**src/rtl/mem_burst_bridge.sv**
```systemverilog
// Avalon-MM burst master to Spartan-6 MCB user-port bridge.
// Ports: clk/rst, calib_done, Avalon slave (avm_*), MCB cmd/wr/rd FIFO ports.
module mem_burst_bridge #(
  parameter int ADDR_W    = 28,
  parameter int BURST_W   = 4,
  parameter int MAX_BURST = 8
) (
  input  logic              clk,
  input  logic              rst,
  input  logic              calib_done,
  input  logic [ADDR_W-1:0] avm_address,
  input  logic [BURST_W-1:0] avm_burstcount,
  input  logic              avm_read,
  input  logic              avm_write,
  input  logic [31:0]       avm_writedata,
  input  logic [3:0]        avm_byteenable,
  output logic              avm_waitrequest,
  output logic [31:0]       avm_readdata,
  output logic              avm_readdatavalid,
  output logic              cmd_en,
  output logic [2:0]        cmd_instr,
  output logic [5:0]        cmd_bl,
  output logic [ADDR_W+1:0] cmd_byte_addr,
  input  logic              cmd_full,
  output logic              wr_en,
  output logic [31:0]       wr_data,
  output logic [3:0]        wr_mask,
  input  logic              wr_full,
  output logic              rd_en,
  input  logic [31:0]       rd_data,
  input  logic              rd_empty
);

  // Wide enough to hold a 64-beat length
  localparam int LEN_W = 7;

  typedef enum logic [2:0] {
    IDLE,
    WRDATA,
    WRCMD,
    RDCMD,
    RDDATA
  } state_t;

  state_t             state, state_nx;
  logic [ADDR_W-1:0]  addr_q;
  logic [LEN_W-1:0]   len_q;
  logic [LEN_W-1:0]   cnt_q;
  logic [LEN_W-1:0]   len_in;
  logic [31:0]        rdata_q;
  logic               rdv_q;
  logic               load;
  logic               cnt_inc;
  logic               last;

  // Zero-length bursts become single beats; oversize ones are clamped
  always_comb begin
    len_in = LEN_W'(avm_burstcount);
    if (avm_burstcount == '0)
      len_in = LEN_W'(1);
    else if (32'(avm_burstcount) > MAX_BURST)
      len_in = LEN_W'(MAX_BURST);
  end

  assign last          = (cnt_q + LEN_W'(1)) == len_q;
  assign cmd_byte_addr = {addr_q, 2'b00};
  assign avm_readdata  = rdata_q;
  assign avm_readdatavalid = rdv_q;

  always_comb begin
    state_nx        = state;
    avm_waitrequest = 1'b1;
    cmd_en          = 1'b0;
    cmd_instr       = 3'b000;
    cmd_bl          = 6'd0;
    wr_en           = 1'b0;
    wr_data         = 32'd0;
    wr_mask         = 4'd0;
    rd_en           = 1'b0;
    load            = 1'b0;
    cnt_inc         = 1'b0;
    // Outputs stay quiet while reset is held, whatever the host drives
    if (!rst) begin
      case (state)
        IDLE: begin
          if (calib_done) begin
            // Read wins if both are raised together
            if (avm_read) begin
              avm_waitrequest = 1'b0;
              load            = 1'b1;
              state_nx        = RDCMD;
            end else if (avm_write) begin
              avm_waitrequest = wr_full;
              if (!wr_full) begin
                wr_en    = 1'b1;
                wr_data  = avm_writedata;
                wr_mask  = ~avm_byteenable;
                load     = 1'b1;
                cnt_inc  = 1'b1;
                state_nx = (len_in == LEN_W'(1)) ? WRCMD : WRDATA;
              end
            end
          end
        end
        WRDATA: begin
          avm_waitrequest = wr_full;
          if (avm_write && !wr_full) begin
            wr_en   = 1'b1;
            wr_data = avm_writedata;
            wr_mask = ~avm_byteenable;
            cnt_inc = 1'b1;
            if (last)
              state_nx = WRCMD;
          end
        end
        WRCMD: begin
          if (!cmd_full) begin
            cmd_en    = 1'b1;
            cmd_instr = 3'b000;
            cmd_bl    = 6'(len_q - LEN_W'(1));
            state_nx  = IDLE;
          end
        end
        RDCMD: begin
          if (!cmd_full) begin
            cmd_en    = 1'b1;
            cmd_instr = 3'b001;
            cmd_bl    = 6'(len_q - LEN_W'(1));
            state_nx  = RDDATA;
          end
        end
        RDDATA: begin
          if (!rd_empty) begin
            rd_en   = 1'b1;
            cnt_inc = 1'b1;
            if (last)
              state_nx = IDLE;
          end
        end
        default: state_nx = IDLE;
      endcase
    end
  end

  always_ff @(posedge clk or posedge rst) begin
    if (rst) begin
      state   <= IDLE;
      addr_q  <= '0;
      len_q   <= '0;
      cnt_q   <= '0;
      rdata_q <= '0;
      rdv_q   <= 1'b0;
    end else begin
      state <= state_nx;
      if (load) begin
        addr_q <= avm_address;
        len_q  <= len_in;
        // A write accepts beat 0 in the same cycle it latches
        cnt_q  <= cnt_inc ? LEN_W'(1) : '0;
      end else if (cnt_inc) begin
        cnt_q <= cnt_q + LEN_W'(1);
      end
      rdv_q <= rd_en;
      if (rd_en)
        rdata_q <= rd_data;
    end
  end

endmodule

```
**config.mk**
```make
export PLATFORM = asap7
export DESIGN_NAME = mem_burst_bridge
export DESIGN_NICKNAME = d
export VERILOG_FILES = /design/src/rtl/mem_burst_bridge.sv
export SDC_FILE = /design/constraint.sdc
export NUM_CORES = 1
export LEC_CHECK = 0
export ABC_AREA = 1
export BUFFER_PORTS_ARGS = -buffer_cell BUFx4_ASAP7_75t_R
export CAP_MARGIN = 10
export CORE_ASPECT_RATIO = 0.8
export CORE_MARGIN = 1.2
export CORE_UTILIZATION = 30
export CORNER = BC
export CTS_BUF_LIST = BUFx16f_ASAP7_75t_R
export DETAILED_ROUTE_END_ITERATION = 8
export GPL_TIMING_DRIVEN = 0
export PLACE_DENSITY = 0.65
export SYNTH_ARGS = -nofsm -noshare
export SYNTH_HDL_FRONTEND = slang
export SYNTH_SLANG_ARGS = --single-unit
```
**constraint.sdc**
```tcl
# times in ps, capacitances in fF
create_clock -name clk -period 800 [get_ports clk]
set_clock_uncertainty 15 [all_clocks]
set_input_delay 120 -clock clk [delete_from_list [all_inputs] [get_ports clk]]
set_output_delay 120 -clock clk [all_outputs]
set_load 0.5 [all_outputs]
```
==> impl_metrics.tcl, run 1 <==
set metrics [dict create \
    seq_power_share_pct 34.8 \
    fin_crit_ps 468 \
    period_share_pct 58.5 \
    powerDensity_nw_per_um2 9300 \
    drtPass1Iterations 3 \
    reg2regPathDepth 6 \
    synth-main-ff-cell "DFFASRHQNx1" \
    ys_types 27 \
    drt_iter0_markers 103 \
    final_area_sq_um 91.4 \
    ys_async_sr_fraction_pct 100 \
    syn_inst 452 \
    routed-via-count 4703 \
    rr_startpoint "state[2]" \
    post-place-ws_ps 273 \
    wirelength_microns 1540 \
    end_kind "output pin" \
    routed_via_density 5.53 \
    final_cell_mix "BUFx4, INVx1, NOR2x1" \
    ioPinCount 220 \
    grt_overflow_total 0 \
    max_freq_mhz 2140 \
    globalplace.congestion 0.539 \
    grt_pass1_vias 4541 \
    holdPathEnd "state[2]" \
    fin_cells 851 \
    dp.cells 836 \
    rsz0062_at_grt "false" \
    maxCapViolCount 0 \
    numCtsBuffers 9 \
    chipWidth_microns 18.2 \
    grt_max_degree 79 \
    seqCellArea_sq_um 28.4 \
    die_h_microns 15.0 \
    cts_htree_levels 3 \
    areaGrowthSynthToFinish_pct 52.6 \
    initial_utilization_pct 30.7 \
    grt_usage_pct 6.72 \
    multi_input_area_sq_um 25.1 \
    synthesis.area_sq_um 59.9 \
    tightest_slew_ps 131 \
    num_antenna_cells 0 \
    holdBufCountCts 0 \
    portBuffers 215 \
    detail-route-antenna-nets 0 \
    core_area_sq_um 195 \
    avgSynthCellArea_sq_um 0.132 \
    setup_viol_count_final 0 \
    min-delay-start "state[2]" \
    drive_above_1_share_pct 40.8 \
    cp_max_fo 39 \
    p_sw_share_pct 31.1 \
    p_leak_nw 51.3 \
    final_common_cell "BUFx4" \
    r2r_end "avm_readdata[19]" \
    postCtsResizedCells 0 \
    crit_path_start_kind "input port" \
    root_buffer "BUFx16f" \
    fin_tns_setup_ps 0 \
    wl_per_cell_microns 1.81 \
    clkPwrFrac_pct 19.4 \
    ys_seq_elements 75 \
    cp.required_ps 665 \
    grt_first_pass_wirelength_microns 2340 \
    status "complete, no violations" \
    crit_type "in2out" \
    cts_max_path_buffers 2 \
    seq_area_frac_synth_pct 47.5 \
    power_frac_comb_pct 45.9 \
    final_hold_viol_count 0 \
    rows 46 \
    slew_viol_final 0 \
    peakVddDrop_mv 1.85 \
    min_path_cells 1 \
    rrSetupSlack_ps 571 \
    p_sw_uw 265 \
    layout.nets 864 \
    utilization_pct 46.8 \
    cts_tree "built" \
    cts_setup_buffers 0 \
    clock-sinks 75 \
    drc 0 \
    dieArea_sq_um 274 \
    clk_latency_ps 36 \
    hold_class "reg2reg" \
    hpwl_microns 1240 \
    intPower_uw 585 \
    layout_setup_ws_ps 332 \
    yosys_warnings 1 \
    fillers 1000 \
    slew_headroom_pct 59.2 \
    crit_arrival_ps 333 \
    placedInstanceArea_sq_um 87.9 \
    clkTransAtPathRegs_ps 8 \
]
power groups by stage:
stage                     registers, mW  clock network (mW)  logic [mW]
final                             0.295               0.165       0.390
after detailed placement          0.298                   0       0.392
after global routing              0.300               0.171       0.410
after floorplan                   0.292                   0       0.237
after CTS                         0.296               0.166       0.393
after global placement            0.298                   0       0.390
metrics by stage:
stage | power, mW | hold slack (ps)
2_1_floorplan | 0.529 | 29.5
3_5_place_dp | 0.690 | 32.8
4_1_cts | 0.856 | 32.9
3_3_place_gp | 0.689 | 32.5
5_1_grt | 0.881 | 35.4
6_report | 0.850 | 33.4
area by class of cell:
class / instances / share of cell area, %
inverter: 93 / 4.50
buffer: 24 / 2.31
clock inverter: 5 / 0.335
timing repair buffer: 216 / 24.4
tap: 92 / 2.94
sequential: 75 / 31.1
tie: 79 / 3.78
clock buffer: 9 / 3.16
multi-input combinational: 258 / 27.5
sequential cells by signal (all words and copies together) (netlist names):
| signal | flops |
|---|---|
| state | 3 |
| addr_q | 28 |
| len_q | 4 |
| cnt_q | 7 |
| avm_readdata | 32 |
| avm_readdatavalid | 1 |
logic make-up after synthesis:
logic type	count (synthesis)	synth area share, %
other	2	0.146
XOR/XNOR	10	2.70
AO/OA/AOI/OAI	94	15.3
buffers and inverters	117	10.4
flip-flops	75	47.5
AND/OR/NAND/NOR	154	23.9
worst max-delay path: stages:
cell and delay, ps:
BUFx4 18, INVx2 53, AND3x1 37, AND3x1 19
BUFx2 21, BUFx2 25, AND2x2 17, BUFx4 17
routing by layer:
metal | GRT usage (%) | up-vias | wire length (microns)
M7 | 0 | - | 0
M6 | 0 | 0 | 0
M5 | 3.15 | 2 | 98
M4 | 4.45 | 96 | 242
M3 | 10.7 | 302 | 584
M2 | 15.4 | 2416 | 615
M1 | - | 1887 | -
how the worst max path moves through the flow:
stage               from          end  slack [ps]  cells past startpoint
detailed placement   rst  wr_data[24]         273                      8
global placement     rst  wr_data[24]         273                      8
CTS                  rst  wr_data[24]         273                      8
global route         rst  wr_data[27]         317                      8
floorplan            rst  wr_data[10]         345                      6
finish               rst  wr_data[24]         332                      8
cell usage after synthesis (all sizes together) (4+ instances only):
| cell | instances | area (sq um) |
|---|---|---|
| AOI21 | 8 | 0.933 |
| XOR2 | 7 | 1.12 |
| AND3 | 10 | 0.875 |
| BUF | 24 | 2.11 |
| AO21 | 66 | 5.77 |
| AND2 | 36 | 3.15 |
| INV | 93 | 4.11 |
| OAI21 | 7 | 0.816 |
| NAND2 | 13 | 1.20 |
| NOR2 | 88 | 8.05 |
| AO22 | 9 | 1.18 |
| DFFASRHQN | 75 | 28.4 |
| NOR3 | 4 | 0.642 |
(Power assumes the default switching activity.)
==> run 2, diff against run 1 <==
PLACE_DENSITY = 0.67   (was 0.65)
clock period = 400 ps   (was 800 ps; I/O delays follow)
==> impl_metrics.tcl, run 2 (synthesized netlist as in run 1, its figures left out) <==
set metrics [dict create \
    core_area_sq_um 195 \
    cts_setup_buffers 0 \
    grt_usage_pct 6.67 \
    root_buffer "BUFx16f" \
    cp.required_ps 325 \
    setup_viol_count_final 0 \
    slew_headroom_pct 33.5 \
    peakVddDrop_mv 5.34 \
    ioPinCount 220 \
    clkTransAtPathRegs_ps 11 \
    seqCellArea_sq_um 28.4 \
    crit_arrival_ps 277 \
    numCtsBuffers 9 \
    placedInstanceArea_sq_um 87.9 \
    portBuffers 215 \
    period_share_pct 87.9 \
    die_h_microns 15.0 \
    holdBufCountCts 0 \
    grt_max_degree 79 \
    end_kind "output pin" \
    cts_tree "built" \
    final_cell_mix "BUFx4, INVx1, NOR2x1" \
    crit_path_start_kind "input port" \
    grt_overflow_total 0 \
    final_common_cell "BUFx4" \
    p_leak_nw 51.3 \
    cts_max_path_buffers 2 \
    final_area_sq_um 91.8 \
    rows 46 \
    drt_iter0_markers 60 \
    post-place-ws_ps -2.40 \
    routed-via-count 4700 \
    initial_utilization_pct 30.7 \
    max_freq_mhz 2840 \
    min_path_cells 2 \
    fin_crit_ps 352 \
    holdPathEnd "addr_q[0]" \
    grt_pass1_vias 4661 \
    cp_max_fo 78 \
    powerDensity_nw_per_um2 18800 \
    detail-route-antenna-nets 0 \
    maxCapViolCount 0 \
    drive_above_1_share_pct 41.1 \
    wl_m2_microns 540 \
    dr_wl_m4_microns 231 \
    dieArea_sq_um 274 \
    num_antenna_cells 0 \
    layout_setup_ws_ps 48.4 \
    largest_reg_flops 32 \
    hold_class "in2reg" \
    drc 0 \
    rr_startpoint "state[2]" \
    holdWs_ps 23.6 \
    wl_m3_microns 596 \
    grt_first_pass_wirelength_microns 2330 \
    postCtsResizedCells 1 \
    clk_latency_ps 38 \
    fillers 1004 \
    cts_htree_levels 3 \
    reg2regPathDepth 6 \
    wirelength_microns 1490 \
    drtPass1Iterations 2 \
    final_hold_viol_count 0 \
    wl_per_cell_microns 1.74 \
    rrSetupSlack_ps 169 \
    use_m2_pct 13.8 \
    globalplace.congestion 0.548 \
    dp.cells 836 \
    rsz0062_at_grt "false" \
    tightest_slew_ps 213 \
    grtUsagem3_pct 11.2 \
    chipWidth_microns 18.2 \
    crit_type "in2out" \
    grtUsagem4_pct 4.73 \
    min-delay-start "avm_address[0]" \
    hpwl_microns 1220 \
    status "complete, no violations" \
    routed_via_density 5.52 \
    multi_input_area_sq_um 25.1 \
    r2r_end "avm_readdata[9]" \
    slew_viol_final 0 \
    areaGrowthSynthToFinish_pct 53.3 \
    fin_cells 852 \
    clock-sinks 75 \
    layout.nets 863 \
    busiest_layer "M2" \
]
[run 2: final cells by class]
| type | instances | share of cell area, % |
|---|---|---|
| Sequential cell | 75 | 31.0 |
| Multi-Input combinational cell | 258 | 27.4 |
| Timing Repair Buffer | 215 | 23.9 |
| Inverter | 93 | 4.49 |
| Tie cell | 79 | 3.76 |
| Clock buffer | 9 | 3.14 |
| Tap cell | 92 | 2.92 |
| Buffer | 24 | 2.30 |
| Clock inverter | 7 | 1.14 |
[run 2: worst max-delay path by stage]
stage               start          end  slack, ps
finish                rst  wr_data[16]         48
CTS                   rst  wr_data[16]         35
global route          rst  wr_data[16]         30
detailed placement    rst  wr_data[16]         -2
global placement      rst  wr_data[16]         -1
floorplan             rst  wr_data[10]         65
[run 2: power by group]
part	internal (mW)	switching, mW
sequential	0.480	0.113
combinational	0.482	0.296
clock	0.215	0.138
total	1.18	0.546
[run 2: critical path, stage by stage]
cell and delay (ps):
BUFx4 18, INVx3 48, AND3x1 40, AND3x1 19
BUFx2 21, BUFx2 26, AND2x2 16, BUFx4 17
[run 2: per-stage QoR]
stage	setup TNS [ps]	total power [mW]	util [%]
4_1_cts	0	1.74	47.0
3_5_place_dp	-51.2	1.38	45.0
3_3_place_gp	-31.0	1.38	45.0
5_1_grt	0	1.79	47.0
6_report	0	1.72	47.0
2_1_floorplan	0	1.06	-
[run 2: per-layer routing]
layer	part of all wire (%)	vias up
M4	16	124
M1	-	1888
M6	0	0
M5	7.9	0
M2	36	2391
M3	40	297
M7	0	-
==> run 3, diff against run 2 <==
CORE_UTILIZATION = 40   (was 30)
CTS_CLUSTER_SIZE = 30   (was default)
PLACE_DENSITY = 0.82   (was 0.67)
==> impl_metrics.tcl, run 3 (synthesized netlist as in run 1, its figures left out) <==
set metrics [dict create \
    clkPwrFrac_pct 19.7 \
    hpwl_microns 1280 \
    crit_path_start_kind "input port" \
    holdBufCountCts 0 \
    dieArea_sq_um 215 \
    p_leak_nw 51.1 \
    die_h_microns 13.3 \
    layout.nets 863 \
    drtPass1Iterations 3 \
    p_sw_share_pct 31.4 \
    num_antenna_cells 0 \
    crit_arrival_ps 276 \
    max_freq_mhz 2850 \
    top_layer "M5" \
    fin_crit_ps 351 \
    p_sw_uw 538 \
    seq_power_share_pct 34.7 \
    wl_per_cell_microns 1.86 \
    peakVddDrop_mv 5.28 \
    grt_pass1_vias 4789 \
    status "complete, no violations" \
    power_frac_comb_pct 45.6 \
    dp.cells 822 \
    powerDensity_nw_per_um2 18800 \
    drc 0 \
    wirelength_microns 1560 \
    power_mw 1.71 \
    grt_max_degree 79 \
    cts_htree_levels 3 \
    cts_tree "built" \
    initial_utilization_pct 41.8 \
    slew_headroom_pct 36.1 \
    end_kind "output pin" \
    holdWs_ps 25.5 \
    grt_overflow_total 0 \
    numCtsBuffers 9 \
    grt_usage_pct 8.91 \
    drt_iter0_markers 90 \
    routed_via_density 5.73 \
    reg2regPathDepth 6 \
    intPower_mw 1.17 \
    min-delay-start "avm_address[27]" \
    postCtsResizedCells 1 \
    rsz0062_at_grt "false" \
    wl_m2_microns 549 \
    slew_viol_final 0 \
    drive_above_1_share_pct 40.8 \
    fin_cells 838 \
    slowest_stage "INVx3" \
    final_common_cell "BUFx4" \
    portBuffers 215 \
    period_share_pct 87.7 \
    root_buffer "BUFx16f" \
    wl_m3_microns 680 \
    crit_chain "BUFx4 -> INVx3 -> AND3x1 -> AND3x1 -> BUFx2 -> BUFx2 -> AND2x2 -> BUFx4" \
    core_area_sq_um 143 \
    fin_tns_setup_ps 0 \
    holdPathEnd "addr_q[27]" \
    crit_type "in2out" \
    cpPeakStageDelay_ps 47 \
    globalplace.congestion 0.544 \
    detail-route-antenna-nets 0 \
    clock-sinks 75 \
    cts_setup_buffers 0 \
    routed-via-count 4801 \
    rrSetupSlack_ps 168 \
    maxCapViolCount 0 \
    rr_startpoint "state[2]" \
    dr_wl_m4_microns 239 \
    rows 39 \
    grt_first_pass_wirelength_microns 2460 \
    cp_max_fo 78 \
    ioPinCount 220 \
    clkTransAtPathRegs_ps 8 \
    final_hold_viol_count 0 \
    cp.required_ps 325 \
    setup_viol_count_final 0 \
    areaGrowthSynthToFinish_pct 51.7 \
    clk_latency_ps 37 \
    min_path_cells 2 \
    r2r_end "avm_readdata[10]" \
    final_cell_mix "BUFx4, INVx1, NOR2x1" \
    chipWidth_microns 16.1 \
    tightest_slew_ps 204 \
    cts_max_path_buffers 2 \
    hold_class "in2reg" \
    largest_reg_flops 32 \
]
==> run 3: cell types whose count changed in the layout (fill, tap and decap cells not counted), sizes merged <==
cell and delta:
CKINVDC -2, INV +2
==> run 3: critical path, delay by kind of cell <==
kind / cells / cell delay (ps)
buffers and inverters: 5 / 129
and+or+nand+nor: 3 / 78
==> run 3: worst max-delay path by stage <==
stage               startpoint           to  slack, ps  cells past startpoint
finish                     rst  wr_data[24]         49                      8
global route               rst  wr_data[24]         41                      8
CTS                        rst  wr_data[24]         35                      8
detailed placement         rst  wr_data[24]         -2                      8
global placement           rst  wr_data[22]          2                      8
floorplan                  rst  wr_data[10]         65                      6
==> run 3: area by class of cell <==
cell class	instances	area (sq um)
fill	728	52.5
clock inverter	7	0.467
tie	79	3.46
sequential	75	28.4
buffer	24	2.11
timing repair buffer	215	21.9
tap	78	2.27
clock buffer	9	2.89
multi-input combinational	258	25.1
inverter	93	4.13
==> run 3: stage by stage <==
| step | worst slack (ps) | instance area [sq um] | utilization [%] |
|---|---|---|---|
| finish | 49.4 | 90.8 | 63.4 |
| CTS | 34.6 | 90.8 | 63.4 |
| detailed placement | -2.25 | 87.5 | 61.0 |
| global route | 41.4 | 90.8 | 63.4 |
| global placement | 2.38 | 87.5 | 61.0 |
| floorplan | 64.8 | 63.2 | - |
==> run 3: power by group through the flow <==
stage | clock, mW | combinational, mW | sequential [mW]
global placement | 0 | 0.775 | 0.594
detailed placement | 0 | 0.784 | 0.598
finish | 0.337 | 0.781 | 0.594
global route | 0.350 | 0.821 | 0.602
floorplan | 0 | 0.474 | 0.583
CTS | 0.342 | 0.787 | 0.594
==> run 3: layer usage <==
metal,track usage (%),up-vias
M1,-,1887
M7,0,-
M3,16.5,354
M5,3.27,0
M6,0,0
M4,6.21,99
M2,18.1,2461
